==> src/rtl/field_line_clear.sv <==
// Line-clear engine: scans the playfield bottom-up for full rows, moves everything
// above each full row down by one, blanks row 0, and reports how many rows went.
module field_line_clear #(
    parameter int unsigned FIELD_COLS = 12,
    parameter int unsigned FIELD_ROWS = 22
) (
    input  logic       i_clk,
    input  logic       i_res,
    input  logic       i_start,
    output logic       o_busy,
    output logic       o_done,
    output logic [2:0] o_lines,
    output logic       o_line_remove_pls,
    output logic [8:0] o_ram_addr,
    input  logic [3:0] i_ram_rdata,
    output logic       o_ram_we,
    output logic [3:0] o_ram_wdata
);

    localparam int unsigned COL_W = $clog2(FIELD_COLS);
    localparam int unsigned ROW_W = $clog2(FIELD_ROWS);

    localparam logic [COL_W-1:0] COL_ZERO   = COL_W'(0);
    localparam logic [COL_W-1:0] COL_ONE    = COL_W'(1);
    localparam logic [COL_W-1:0] COL_TWO    = COL_W'(2);
    localparam logic [COL_W-1:0] X_LAST     = COL_W'(FIELD_COLS - 2);
    localparam logic [ROW_W-1:0] ROW_ZERO   = ROW_W'(0);
    localparam logic [ROW_W-1:0] ROW_ONE    = ROW_W'(1);
    localparam logic [ROW_W-1:0] ROW_TWO    = ROW_W'(2);
    localparam logic [ROW_W-1:0] ROW_BOTTOM = ROW_W'(FIELD_ROWS - 2);

    typedef enum logic [2:0] {
        IDLE, SCAN, CHECK, SHIFT_RD, SHIFT_WR, CLEAR_TOP, DONE
    } state_t;

    state_t           state_q, state_d;
    logic [ROW_W-1:0] row_q, row_d;
    logic [ROW_W-1:0] dst_q, dst_d;
    logic [COL_W-1:0] col_q, col_d;
    logic             occ_q, occ_d;
    logic             full_q, full_d;
    logic [2:0]       cnt_q, cnt_d;
    logic [2:0]       lines_d;
    logic             busy_d, done_d, pls_d, we_d;
    logic [8:0]       addr_d;
    logic [3:0]       wdata_d;

    function automatic logic [8:0] cell_addr(input logic [ROW_W-1:0] y, input logic [COL_W-1:0] x);
        return 9'(32'(y) * FIELD_COLS + 32'(x));
    endfunction

    // Next state and next values of every registered output
    always_comb begin
        state_d = state_q;
        row_d   = row_q;
        dst_d   = dst_q;
        col_d   = col_q;
        occ_d   = occ_q;
        full_d  = full_q;
        cnt_d   = cnt_q;
        lines_d = o_lines;
        done_d  = 1'b0;
        pls_d   = 1'b0;
        we_d    = 1'b0;
        wdata_d = 4'd0;
        addr_d  = o_ram_addr;

        unique case (state_q)
            IDLE: begin
                if (i_start) begin
                    state_d = SCAN;
                    row_d   = ROW_BOTTOM;
                    cnt_d   = 3'd0;
                    col_d   = COL_ZERO;
                    full_d  = 1'b1;
                    addr_d  = cell_addr(ROW_BOTTOM, COL_ONE);
                end
            end
            // col_q counts scan cycles; read data is registered into occ_q, ANDed a cycle later
            SCAN: begin
                occ_d = (i_ram_rdata != 4'd0);
                if (col_q != COL_ZERO) full_d = full_q & occ_q;
                if (col_q < X_LAST - COL_ONE) addr_d = cell_addr(row_q, col_q + COL_TWO);
                if (col_q == X_LAST) begin
                    pls_d   = full_q & occ_q;
                    state_d = CHECK;
                end else begin
                    col_d = col_q + COL_ONE;
                end
            end
            CHECK: begin
                if (full_q) begin
                    if (cnt_q != 3'd7) cnt_d = cnt_q + 3'd1;
                    dst_d = row_q;
                    col_d = COL_ONE;
                    if (row_q == ROW_ZERO) begin
                        state_d = CLEAR_TOP;
                        we_d    = 1'b1;
                        addr_d  = cell_addr(ROW_ZERO, COL_ONE);
                    end else begin
                        state_d = SHIFT_RD;
                        addr_d  = cell_addr(row_q - ROW_ONE, COL_ONE);
                    end
                end else if (row_q == ROW_ZERO) begin
                    state_d = DONE;
                    done_d  = 1'b1;
                    lines_d = cnt_q;
                end else begin
                    state_d = SCAN;
                    row_d   = row_q - ROW_ONE;
                    col_d   = COL_ZERO;
                    full_d  = 1'b1;
                    addr_d  = cell_addr(row_q - ROW_ONE, COL_ONE);
                end
            end
            SHIFT_RD: begin
                state_d = SHIFT_WR;
                we_d    = 1'b1;
                wdata_d = i_ram_rdata;
                addr_d  = cell_addr(dst_q, col_q);
            end
            SHIFT_WR: begin
                state_d = SHIFT_RD;
                if (col_q != X_LAST) begin
                    col_d  = col_q + COL_ONE;
                    addr_d = cell_addr(dst_q - ROW_ONE, col_q + COL_ONE);
                end else if (dst_q != ROW_ONE) begin
                    dst_d  = dst_q - ROW_ONE;
                    col_d  = COL_ONE;
                    addr_d = cell_addr(dst_q - ROW_TWO, COL_ONE);
                end else begin
                    state_d = CLEAR_TOP;
                    col_d   = COL_ONE;
                    we_d    = 1'b1;
                    addr_d  = cell_addr(ROW_ZERO, COL_ONE);
                end
            end
            // Same row is rescanned afterwards since new content dropped into it
            CLEAR_TOP: begin
                if (col_q != X_LAST) begin
                    col_d  = col_q + COL_ONE;
                    we_d   = 1'b1;
                    addr_d = cell_addr(ROW_ZERO, col_q + COL_ONE);
                end else begin
                    state_d = SCAN;
                    col_d   = COL_ZERO;
                    full_d  = 1'b1;
                    addr_d  = cell_addr(row_q, COL_ONE);
                end
            end
            DONE:    state_d = IDLE;
            default: state_d = IDLE;
        endcase

        busy_d = (state_d != IDLE);
    end

    always_ff @(posedge i_clk or posedge i_res) begin
        if (i_res) begin
            state_q           <= IDLE;
            row_q             <= ROW_ZERO;
            dst_q             <= ROW_ZERO;
            col_q             <= COL_ZERO;
            occ_q             <= 1'b0;
            full_q            <= 1'b0;
            cnt_q             <= 3'd0;
            o_lines           <= 3'd0;
            o_busy            <= 1'b0;
            o_done            <= 1'b0;
            o_line_remove_pls <= 1'b0;
            o_ram_we          <= 1'b0;
            o_ram_addr        <= 9'd0;
            o_ram_wdata       <= 4'd0;
        end else begin
            state_q           <= state_d;
            row_q             <= row_d;
            dst_q             <= dst_d;
            col_q             <= col_d;
            occ_q             <= occ_d;
            full_q            <= full_d;
            cnt_q             <= cnt_d;
            o_lines           <= lines_d;
            o_busy            <= busy_d;
            o_done            <= done_d;
            o_line_remove_pls <= pls_d;
            o_ram_we          <= we_d;
            o_ram_addr        <= addr_d;
            o_ram_wdata       <= wdata_d;
        end
    end

endmodule

==> config.mk <==
export PLATFORM = ihp-sg13g2
export DESIGN_NAME = field_line_clear
export DESIGN_NICKNAME = d
export VERILOG_FILES = /design/src/rtl/field_line_clear.sv
export SDC_FILE = /design/constraint.sdc
export NUM_CORES = 1
export LEC_CHECK = 0
export BUFFER_PORTS_ARGS = -buffer_cell sg13g2_buf_2
export CAP_MARGIN = 20
export CORE_ASPECT_RATIO = 1.25
export CORE_MARGIN = 20
export CORE_UTILIZATION = 62
export CTS_CLUSTER_SIZE = 6
export DETAILED_ROUTE_END_ITERATION = 8
export PLACE_DENSITY = 0.82
export SLEW_MARGIN = 20
export SYNTH_ARGS = -nofsm -noshare
export SYNTH_HDL_FRONTEND = slang
export SYNTH_SLANG_ARGS = --single-unit
==> constraint.sdc <==
create_clock -name i_clk -period 1.8 [get_ports i_clk]
set_clock_uncertainty 0.2 [all_clocks]
set_input_delay 0.27 -clock i_clk [delete_from_list [all_inputs] [get_ports i_clk]]
set_output_delay 0.27 -clock i_clk [all_outputs]
set_load 0.1 [all_outputs]
* Word level (Yosys, flattened, before mapping)
Index checks and enable logic that the tools add are counted.
** Word-level totals
- Output and inout port bits :: 20
- Register bits :: 42
** Operators by class
- Reductions and logical operators :: 17
- Multiplexer cells :: 54
- $add $sub $neg :: 12
- $lt $le $gt $ge :: 1
- Equality and inequality tests :: 21
- Multiply operators :: 5
- Bitwise gates (word level) :: 2
** Operators by type and width (count)
- 9-bit two-way mux :: 8
- 9-bit one-hot mux with 6 select lines :: 1
- 5-bit by 2-bit multiplier with 7-bit output, second input constant :: 5
- 3-bit two-way mux :: 11
- 5-bit two-way mux :: 6
- 4-bit two-way mux :: 7
- 9-bit by 1-bit adder with 9-bit output, second input constant :: 3
- 9-bit by 4-bit adder with 9-bit output :: 3
- 4-bit AND reduction :: 6
- 2-bit inequality test, second input constant :: 11
- 4-bit one-hot mux with 5 select lines :: 1
- 5-bit one-hot mux with 2 select lines :: 2
- 3-bit one-hot mux with 6 select lines :: 1
- 1-bit two-way mux :: 14
- 4-bit nonzero test :: 3
- 5-bit by 1-bit subtractor with 5-bit output, second input constant :: 2
- 1-bit one-hot mux with 4 select lines :: 2
- 3-bit by 2-bit equality test with 1-bit output, second input constant :: 2
- 3-bit equality test, second input constant :: 2
- 3-bit inequality test, second input constant :: 2
- 3-bit one-hot mux with 2 select lines :: 1
- 6-bit nonzero test :: 1
- 5-bit zero test :: 1
- 5-bit by 1-bit inequality test with 1-bit output, second input constant :: 1
- other kinds (15) :: 16

* Longest topological paths before layout
Gate-level depths: netlist of run 1.
- Depth after elaboration :: 6
- Depth in mapped cells :: 11
- Mapped depth without buffers :: 8

* Least setup slack after synthesis of run 1
OpenSTA, ideal clock, no wires.
- Kind :: register -> register
- From :: reg row_q[1]
- To :: reg o_ram_addr[5]
- Cell stages (with the launch flop) :: 10
- Path slack :: 0.333 ns
- Arrival time :: 1.138 ns
- Path through :: dfrbpq_1 -> buf_16 -> and2_1 -> buf_4 -> a221oi_1 -> nor2_1 -> nor4_2 -> xnor2_1 -> a21oi_1 -> a22oi_1
** Between the ends
- Word-level cells in the longest chain between the ends :: 6
- Elaborated cells on any way between the ends :: 15
- Classes of those cells :: add/sub: 4; mul: 2; eq/ne: 1; mux: 6; reduce/logical: 2
** Ends and longest elaborated chain
- start: declaration :: line 37 : logic [ROW_W-1:0] row_q, row_d;
- start signal: assignment :: line 176 : row_q <= row_d;
- 5-bit by 1-bit subtractor with 5-bit output :: line 102, 113
- 5-bit by 2-bit multiplier with 7-bit output :: line 49 : return 9'(32'(y) * FIELD_COLS + 32'(x));
- 9-bit by 1-bit adder with 9-bit output :: line 49
- 9-bit two-way mux, on equally long branches :: line 104, 96
- 9-bit two-way mux :: line 92 : if (full_q) begin
- 9-bit one-hot mux with 6 select lines :: line 68 : unique case (state_q)
- end signal: assignment :: line 187 : o_ram_addr <= addr_d;
- end: declaration :: line 14 : output logic [8:0] o_ram_addr,
Several ways; a longest one is shown, not always the timed one. The select of a mux whose other input is x is not followed.
A chain may end at the register's enable or synchronous reset.

* Worst setup path in the final report of run 1
- From :: reg state_q[1]
- To :: reg dst_q[4]
** Between the ends
- Word-level cells in the longest chain between the ends :: 3
- Elaborated cells on any way between the ends :: 8
- Classes of those cells :: eq/ne: 5; mux: 1; reduce/logical: 2
** Ends and longest elaborated chain
- start: declaration :: line 36 : state_t state_q, state_d;
- start signal: assignment :: line 175 : state_q <= state_d;
- 3-bit equality test / 3-bit by 2-bit equality test with 1-bit output (equally long branches) :: line 68
- 2-bit inequality test (no source line) / 2-bit nonzero test (equally long branches)
- 4-bit AND reduction (no source line)
- end signal: assignment :: line 177 : dst_q <= dst_d;
- end: declaration :: line 38 : logic [ROW_W-1:0] dst_q, dst_d;
Several ways; a longest one is shown, not always the timed one.

==> impl_metrics.ini, run 1 <==
[drt]
vias = 4134
metal2_length_mm = 7.322
drtPass1Iterations = 5
route.metal3.wl_mm = 5.910
dr_wl_metal4_mm = 1.592
dr.first_iter.drc_count = 420
antenna_left = 0
vias_per_cell = 7.031
finalWirelength_mm = 14.83
drc = 0
post_drt_wl_per_cell_um = 25.21

[synth]
synth_area_leader_cell = dfrbpq_1
seq_area_frac_synth_pct = 30.79
synth.most_common_cell = o21ai_1
synth_top_area_share_pct = 30.79
ys_top_cells_by_area = dfrbpq_1, o21ai_1, nand2_1
synth_cells = 521
synth_common_cells = o21ai_1, nand2_1, dfrbpq_1, nor2_1, a21oi_1
ys.warnings.count = 1
synth_cell_types = 34
synth-seq-cells = 42
synth.avg_cell_area_um2 = 12.83
synthesis.nets = 528
yosys_most_used_dff = dfrbpq_1
syn_area_mm2 = 0.006684

[floorplan]
chipHeight_um = 156.1
row_count = 30
io_pins = 27
start_util_pct = 63.63
n_tap_cell = 0
coreArea_mm2 = 0.01051
die_area_mm2 = 0.02074
die_x_um = 132.9

[worst_setup_path]
start_kind = register
path_delay_family = simple AND/OR/NAND/NOR gates
crit_chain = buf_2, nand2b_1, nor2_2, and3_1, nand2b_1, buf_1, o21ai_1, a22oi_1
crit_path_frequent_cell = nand2b_1
slowest_delay_ns = 0.25
crit_slowest_cell = dfrbpq_1
critPathCaptureType = register
crit_arrival_ns = 1.58
worst-path-max-fanout = 8
worstSetupPathType = reg2reg
crit_buf_inv = 2
worstPathRequired_ns = 1.70

[sta]
finalCriticalPeriod_ns = 1.684
rsz0062_at_grt = no
finalHoldViolCount = 0
tightest_slew_ns = 0.2567
hold_ws_ns = 0.08214
max_freq_mhz = 593.9
drv_slew = 0
period_share_pct = 93.54
slew-limit-headroom_pct = 89.76
setup_ws_ns = 0.1163
setup_viol = 0
drv_fanout = 0
fin_tns_setup_ns = 0

[place]
dpl.hpwl_mm = 11.70
portBuffers = 26
placedCellCount = 568
place.gp.congestion = 0.4724
placed_cell_area_mm2 = 0.006920
dp_slack_ns = 0.1142

[clocking]
cts_max_level = 3
cts_buffer_depth = 2
cts_tree = done
cts_buffers = 9
clkSlewWorstSetupHoldPaths_ns = 0.04
cts-root-buf = buf_4
cts_resized = 0
numClockSinks = 42
clk-insertion-delay-late_ns = 0.24

[cells_and_area]
diodes = 0
fin_area_mm2 = 0.007158
fin_nets = 591
drive_gt1_share_pct = 8.844
final_cells = 588
final_util_pct = 68.13
area_growth_pct = 7.085

[grt]
antenna_found_initial = 0
grt_pass1_vias = 3770
gr-usage-metal4_pct = 0.2549
grt-ovfl-total = 0
grt_usage_pct = 9.963
use_metal2_pct = 28.50
grt_pass1_wl_mm = 23.57
grt.busiest_layer = Metal2
grt.metal3_usage_pct = 13.24
grt_max_degree = 9

[power_and_ir_drop]
total_power_mw = 5.053
leakage_nw = 241.1
ir_drop_mv = 9.206
cellPowerDensity_mw_per_mm2 = 706.0

[run]
cap_violations = 0

[hold_path]
hold_path.class = in2reg

[status]
status = complete, no violations
==> path summary, 6_finish.rpt <==
check,depth (start not counted),startpoint,slack [ns],endpoint
max,8,state_q[1],0.12,dst_q[4]
min,4,i_start,0.08,cnt_q[2]
max reg2reg,8,state_q[1],0.12,dst_q[4]
min reg2reg,2,o_lines[2],0.09,o_lines[2]
max in group asynchronous,4,i_res,0.83,col_q[2]
min in group asynchronous,2,i_res,0.20,row_q[3]
==> cell usage in the layout, fill, tap and decap left out, drive strengths merged, types with 3 or more instances in the layout <==
cell / synthesis / layout
and2: 15 / 15
inv: 28 / 34
o21ai: 72 / 72
nand2b: 17 / 17
xnor2: 21 / 21
nor2b: 17 / 17
buf: 52 / 109
mux2: 5 / 5
nand2: 47 / 47
and4: 3 / 3
xor2: 4 / 4
a22oi: 28 / 28
nor2: 46 / 46
a21o: 4 / 4
nand3: 23 / 23
a21oi: 33 / 33
or2: 6 / 6
and3: 9 / 9
dfrbpq: 42 / 42
nor4: 5 / 5
dlygate4sd3: 0 / 4
nor3: 15 / 15
nand4: 7 / 7
a221oi: 17 / 17
nand3b: 3 / 3
==> cells by family (layout without fill, tap and decap cells) <==
family          Yosys count  count (layout)  share of synthesized area [%]
mux                       5               5                          1.357
xor+xnor                 25              25                          5.430
flops                    42              42                          30.79
buf+inv                  80             147                          10.51
compound gates          154             154                          23.25
simple gates            215             215                          28.67
==> worst register-to-register path, stage by stage, from the launching register on <==
cell and delay, ns:
dfrbpq_1 0.25, buf_2 0.12, nand2b_1 0.15, nor2_2 0.15, and3_1 0.20, nand2b_1 0.14, buf_1 0.17, o21ai_1 0.07
a22oi_1 0.10
==> flip-flops by register name (all words and copies together), names as in the netlist <==
signal             count
occ_q                  1
o_line_remove_pls      1
row_q                  5
state_q                3
dst_q                  5
cnt_q                  3
full_q                 1
o_busy                 1
o_ram_we               1
o_ram_addr             9
o_ram_wdata            4
o_lines                3
o_done                 1
col_q                  4
==> power by group <==
group          internal, mW  total [mW]  switching [mW]
Sequential             1.64        1.85           0.212
Combinational         0.977        2.77            1.80
Clock                 0.194       0.426           0.232
Total                  2.81        5.05            2.24
==> layer usage <==
metal / share of wire [%] / vias to the layer above
Metal5: 0 / -
Metal4: 11 / 0
Metal3: 40 / 268
Metal2: 49 / 1883
Metal1: - / 1983
==> area by class of cell <==
| cell class | count | area (um^2) |
|---|---|---|
| clock buffers | 9 | 130.6 |
| clock inverters | 6 | 32.66 |
| fillers | 557 | 3348 |
| inverters | 28 | 154.2 |
| multi-input cells | 399 | 3925 |
| flip-flops and latches | 42 | 2058 |
| repair buffers | 104 | 858.2 |
==> repair_timing <==
action | CTS | global route
endpoints found under the setup margin | 0 | 2
hold buffers | 4 | 0
hold endpoints to repair | 4 | 0
setup buffers | 0 | 1
No activity file was read; power rests on OpenSTA's default activity.
==> run 2: changes to the inputs <==
CORE_UTILIZATION = 35   (was 62)
PLACE_DENSITY = unset   (was 0.82)
==> run 2 against run 1 <==
Effect of this change:
- largest cell class unchanged
- via count down 3.0%
- sequential power about the same
- power is 4.9% higher
==> impl_metrics.ini, run 2 (synthesized netlist as in run 1, its figures left out) <==
[hold_path]
holdPathEnd = o_ram_wdata[1]
hold_depth = 2
hold_path.class = in2reg
hp-start = i_ram_rdata[1]

[cells_and_area]
final_util_pct = 38.95
layout_commonest_cell = buf_1
final_cells = 593
fill_cells = 1224
drive_gt1_share_pct = 9.275
final_cell_mix = buf_1, o21ai_1, nand2_1
diodes = 0
area_growth_pct = 8.686
largest_reg_flops = 9
regMostFlops = o_ram_addr
reg.largest.list = o_ram_addr (9), dst_q (5), row_q (5)
fin_nets = 596

[clocking]
holdBufCountCts = 0
cts_max_level = 3
cts_tree = done
cts-root-buf = buf_8
numClockSinks = 42
cts_buffer_depth = 2
clk-insertion-delay-late_ns = 0.18
cts_buffers = 9
clkSlewWorstSetupHoldPaths_ns = 0.03

[floorplan]
n_tap_cell = 0
die_area_mm2 = 0.03182
die_x_um = 163.6
start_util_pct = 35.84
chipHeight_um = 194.5
coreArea_mm2 = 0.01865
row_count = 40
io_pins = 27

[grt]
grt_pass1_vias = 3817
grt_usage_pct = 6.581
grt-ovfl-total = 0
grt_pass1_wl_mm = 24.29
grt_max_degree = 9
antenna_found_initial = 0

[sta]
rsz0062_at_grt = no
slew-limit-headroom_pct = 85.91
setup_viol = 0
finalHoldViolCount = 0
period_share_pct = 95.23
max_freq_mhz = 583.4
hold_ws_ns = 0.04750
drv_slew = 0
tightest_slew_ns = 0.3533
fin_tns_setup_ns = 0
finalCriticalPeriod_ns = 1.714
drv_fanout = 0

[worst_setup_path]
reg2reg_from = row_q[0]
timing.rr.end = o_ram_addr[5]
critPathCaptureType = register
start_kind = register
crit_chain = buf_1, buf_1, nand2_1, o21ai_1, xnor2_1, a22oi_1, nand3_1, a221oi_1, a22oi_1
slowest_delay_ns = 0.25
worstSetupPathType = reg2reg
worst-path-max-fanout = 7
crit_arrival_ns = 1.56
worstPathRequired_ns = 1.65
timing.reg2reg.setup_slack_ns = 0.09
reg2reg_depth = 9
crit_slowest_cell = dfrbpq_1

[drt]
post_drt_wl_per_cell_um = 26.17
drc = 0
vias_per_cell = 6.764
finalWirelength_mm = 15.52
antenna_left = 0
drtPass1Iterations = 4
dr.first_iter.drc_count = 309
vias = 4011

[place]
place.gp.congestion = 0.5142
dpl.hpwl_mm = 12.43
placedCellCount = 576
portBuffers = 26

[run]
cap_violations = 0

[power_and_ir_drop]
leakage_nw = 737.4
ir_drop_mv = 24.78
cellPowerDensity_mw_per_mm2 = 729.5

[status]
status = complete, no violations
==> run 2: worst max-delay path: cells and delay by family (launching register included) <==
kind / cells / cell delay (ns)
compound gates: 4 / 0.47
flops: 1 / 0.25
xor+xnor: 1 / 0.08
buf+inv: 2 / 0.41
simple gates: 2 / 0.19
==> run 2: layout make-up <==
type	count	area [um^2]	area share [%]
Sequential cell	42	2058	28.32
Multi-Input combinational cell	399	3932	54.12
Clock buffer	9	212.3	2.922
Inverter	28	154.2	2.123
Clock inverter	6	32.66	0.4496
Timing Repair Buffer	109	876.4	12.06
==> run 2: where the power goes <==
| group | switching [mW] | internal, mW | total (mW) |
|---|---|---|---|
| combinational | 1.84 | 0.993 | 2.84 |
| clock | 0.255 | 0.377 | 0.632 |
| sequential | 0.184 | 1.65 | 1.83 |
==> run 2: worst max path at each step <==
stage	startpoint	endpoint	slack [ns]	cells past startpoint
2_1_floorplan	row_q[1]	o_ram_addr[5]	0.33	9
4_1_cts	col_q[3]	o_ram_addr[5]	0.03	8
3_5_place_dp	col_q[3]	o_ram_addr[5]	0.03	8
3_3_place_gp	col_q[3]	o_ram_addr[5]	0.08	8
5_1_grt	col_q[1]	o_ram_addr[6]	0.0008	8
6_report	row_q[0]	o_ram_addr[5]	0.09	9
==> run 2: repair_timing <==
item / 4_1_cts / 5_1_grt
endpoints found under the setup margin: 0 / 1
gates resized for setup: 0 / 1
setup buffers: 0 / 2
==> run 2: layer usage <==
metal | GRT usage, % | share of wire, % | wire (um)
Metal2 | 18.13 | 54 | 8318
Metal3 | 8.893 | 39 | 6014
Metal4 | 0.2642 | 7.6 | 1181
Metal5 | 0 | 0.045 | 7
==> run 2: per-stage QoR <==
step                      instance area, um^2  total power [mW]  setup slack (ns)
final                                    7265             5.300           0.08584
after global routing                     7265             5.635         0.0008492
after CTS                                7241             5.265           0.02605
after detailed placement                 6996             4.614           0.03471
after global placement                   6996             4.571           0.07513
after floorplan                          6684             4.012            0.3333
==> run 3: changes to the inputs <==
CORE_MARGIN = unset   (was 20)
CORE_UTILIZATION = 60   (was 35)
PLACE_DENSITY = 0.8   (was unset)
==> run 3 against run 2 <==
Effect of this change:
- utilization is 29 points higher
- critical endpoint unchanged
- hold slack better by 0.045 ns
- highest routed layer unchanged
- setup slack gained 0.017 ns
- clock power shrank 33%
- global-route usage up 3.9 points
- sequential power about the same
- sequential share of layout area increased by 0.28 points
- register-to-register slack better by 0.02 ns
- critical path type unchanged
- fmax up 1.0%
- flip-flop and latch count is the same
==> impl_metrics.ini, run 3 (synthesized netlist as in run 1, its figures left out) <==
[run]
cap_violations = 0

[drt]
drtPass1Iterations = 5
post_drt_wl_per_cell_um = 24.94
finalWirelength_mm = 14.79
antenna_left = 0
vias = 4147
dr.first_iter.drc_count = 543
drc = 0
vias_per_cell = 6.993

[clocking]
cts_tree = done
cts_buffers = 9
clkSlewWorstSetupHoldPaths_ns = 0.05
cts-root-buf = buf_4
cts_buffer_depth = 2
cts_max_level = 3
clk-insertion-delay-late_ns = 0.24
numClockSinks = 42

[worst_setup_path]
critPathCaptureType = register
timing.reg2reg.setup_slack_ns = 0.10
reg2reg_depth = 8
worst-path-max-fanout = 8
start_kind = register
crit_arrival_ns = 1.60
worstSetupPathType = reg2reg
worstPathRequired_ns = 1.70

[sta]
setup_viol = 0
finalCriticalPeriod_ns = 1.697
fin_tns_setup_ns = 0
rsz0062_at_grt = no
drv_fanout = 0
tightest_slew_ns = 0.3310
finalHoldViolCount = 0
hold_ws_ns = 0.09246
period_share_pct = 94.28
slew-limit-headroom_pct = 86.80
max_freq_mhz = 589.3
drv_slew = 0

[grt]
grt_pass1_wl_mm = 23.73
grt_usage_pct = 10.49
antenna_found_initial = 0
grt_max_degree = 9
grt_pass1_vias = 3838
grt-ovfl-total = 0

[hold_path]
hold_depth = 2
hold_path.class = reg2reg

[cells_and_area]
area_growth_pct = 7.899
layout_commonest_cell = o21ai_1
reg.largest.list = o_ram_addr (9), dst_q (5), row_q (5)
final_cell_mix = o21ai_1, buf_1, nand2_1
regMostFlops = o_ram_addr
drive_gt1_share_pct = 10.29
fin_nets = 596
diodes = 0
largest_reg_flops = 9

[status]
status = complete, no violations

[floorplan]
start_util_pct = 62.65
n_tap_cell = 0
die_x_um = 129.4
chipHeight_um = 153.0
die_area_mm2 = 0.01980
row_count = 30
coreArea_mm2 = 0.01067
io_pins = 27

[power_and_ir_drop]
cellPowerDensity_mw_per_mm2 = 701.8
p_seq_share_pct = 36.3
intPower_mw = 2.827
p_comb_share_pct = 55.3
leakage_nw = 252.4
power_switching_mw = 2.235
ir_drop_mv = 10.62
switching_share_pct = 44.15
clkPwrFrac_pct = 8.4

[place]
portBuffers = 26
dpl.hpwl_mm = 11.49
place.gp.congestion = 0.5438
## run 3: what timing repair did
item                                    4_1_cts  5_1_grt
hold endpoints to repair                      4        0
resized for setup                             0        9
hold buffers                                  4        0
setup buffers                                 0        4
endpoints found under the setup margin        0        6
## run 3: power groups by stage
stage	Sequential, mW	Combinational [mW]	Clock [mW]
after floorplan	2.08	1.93	0
after global placement	1.83	2.63	0
after detailed placement	1.85	2.69	0
after CTS	1.83	2.71	0.423
after global routing	1.86	3.05	0.461
final	1.84	2.80	0.426
## run 3: path summary, 6_finish.rpt
| kind | startpoint | endpoint |
|---|---|---|
| max | col_q[1] | o_ram_addr[5] |
| max reg2reg | col_q[1] | o_ram_addr[5] |
| min | o_lines[2] | o_lines[2] |
| max in group asynchronous | i_res | state_q[1] |
| min reg2reg | o_lines[2] | o_lines[2] |
| min in group asynchronous | i_res | o_done |
## run 3: metrics by stage
stage	util, %	total power, mW	setup WS, ns	std cells	cell area [um^2]
2_1_floorplan	-	4.012	0.3333	521	6684
3_3_place_gp	64.97	4.468	0.1298	570	6931
3_5_place_dp	64.97	4.533	0.09666	570	6931
4_1_cts	67.11	4.965	0.08059	589	7160
5_1_grt	67.60	5.374	0.002892	593	7212
6_report	67.60	5.062	0.1030	593	7212
## run 3: critical path, stage by stage, from the launching register on
cell	delay (ns)
dfrbpq_1	0.22
buf_2	0.14
o21ai_1	0.08
a221oi_1	0.31
nor2_1	0.13
nor4_2	0.20
xnor2_1	0.13
a21oi_1	0.08
a22oi_1	0.08
## run 3: routing by layer
layer	wire, um	track usage, %	vias to the layer above
Metal4	1461	0.7766	8
Metal5	63	0	-
Metal1	-	-	1990
Metal3	5896	14.89	256
Metal2	7368	27.50	1893
## run 3: cell type report
cell class                      count  area (um^2)
Clock buffer                        9        130.6
Clock inverter                      6        32.66
Fill cell                         543         3456
Inverter                           28        154.2
Multi-Input combinational cell    399         3937
Sequential cell                    42         2063
Timing Repair Buffer              109        894.5
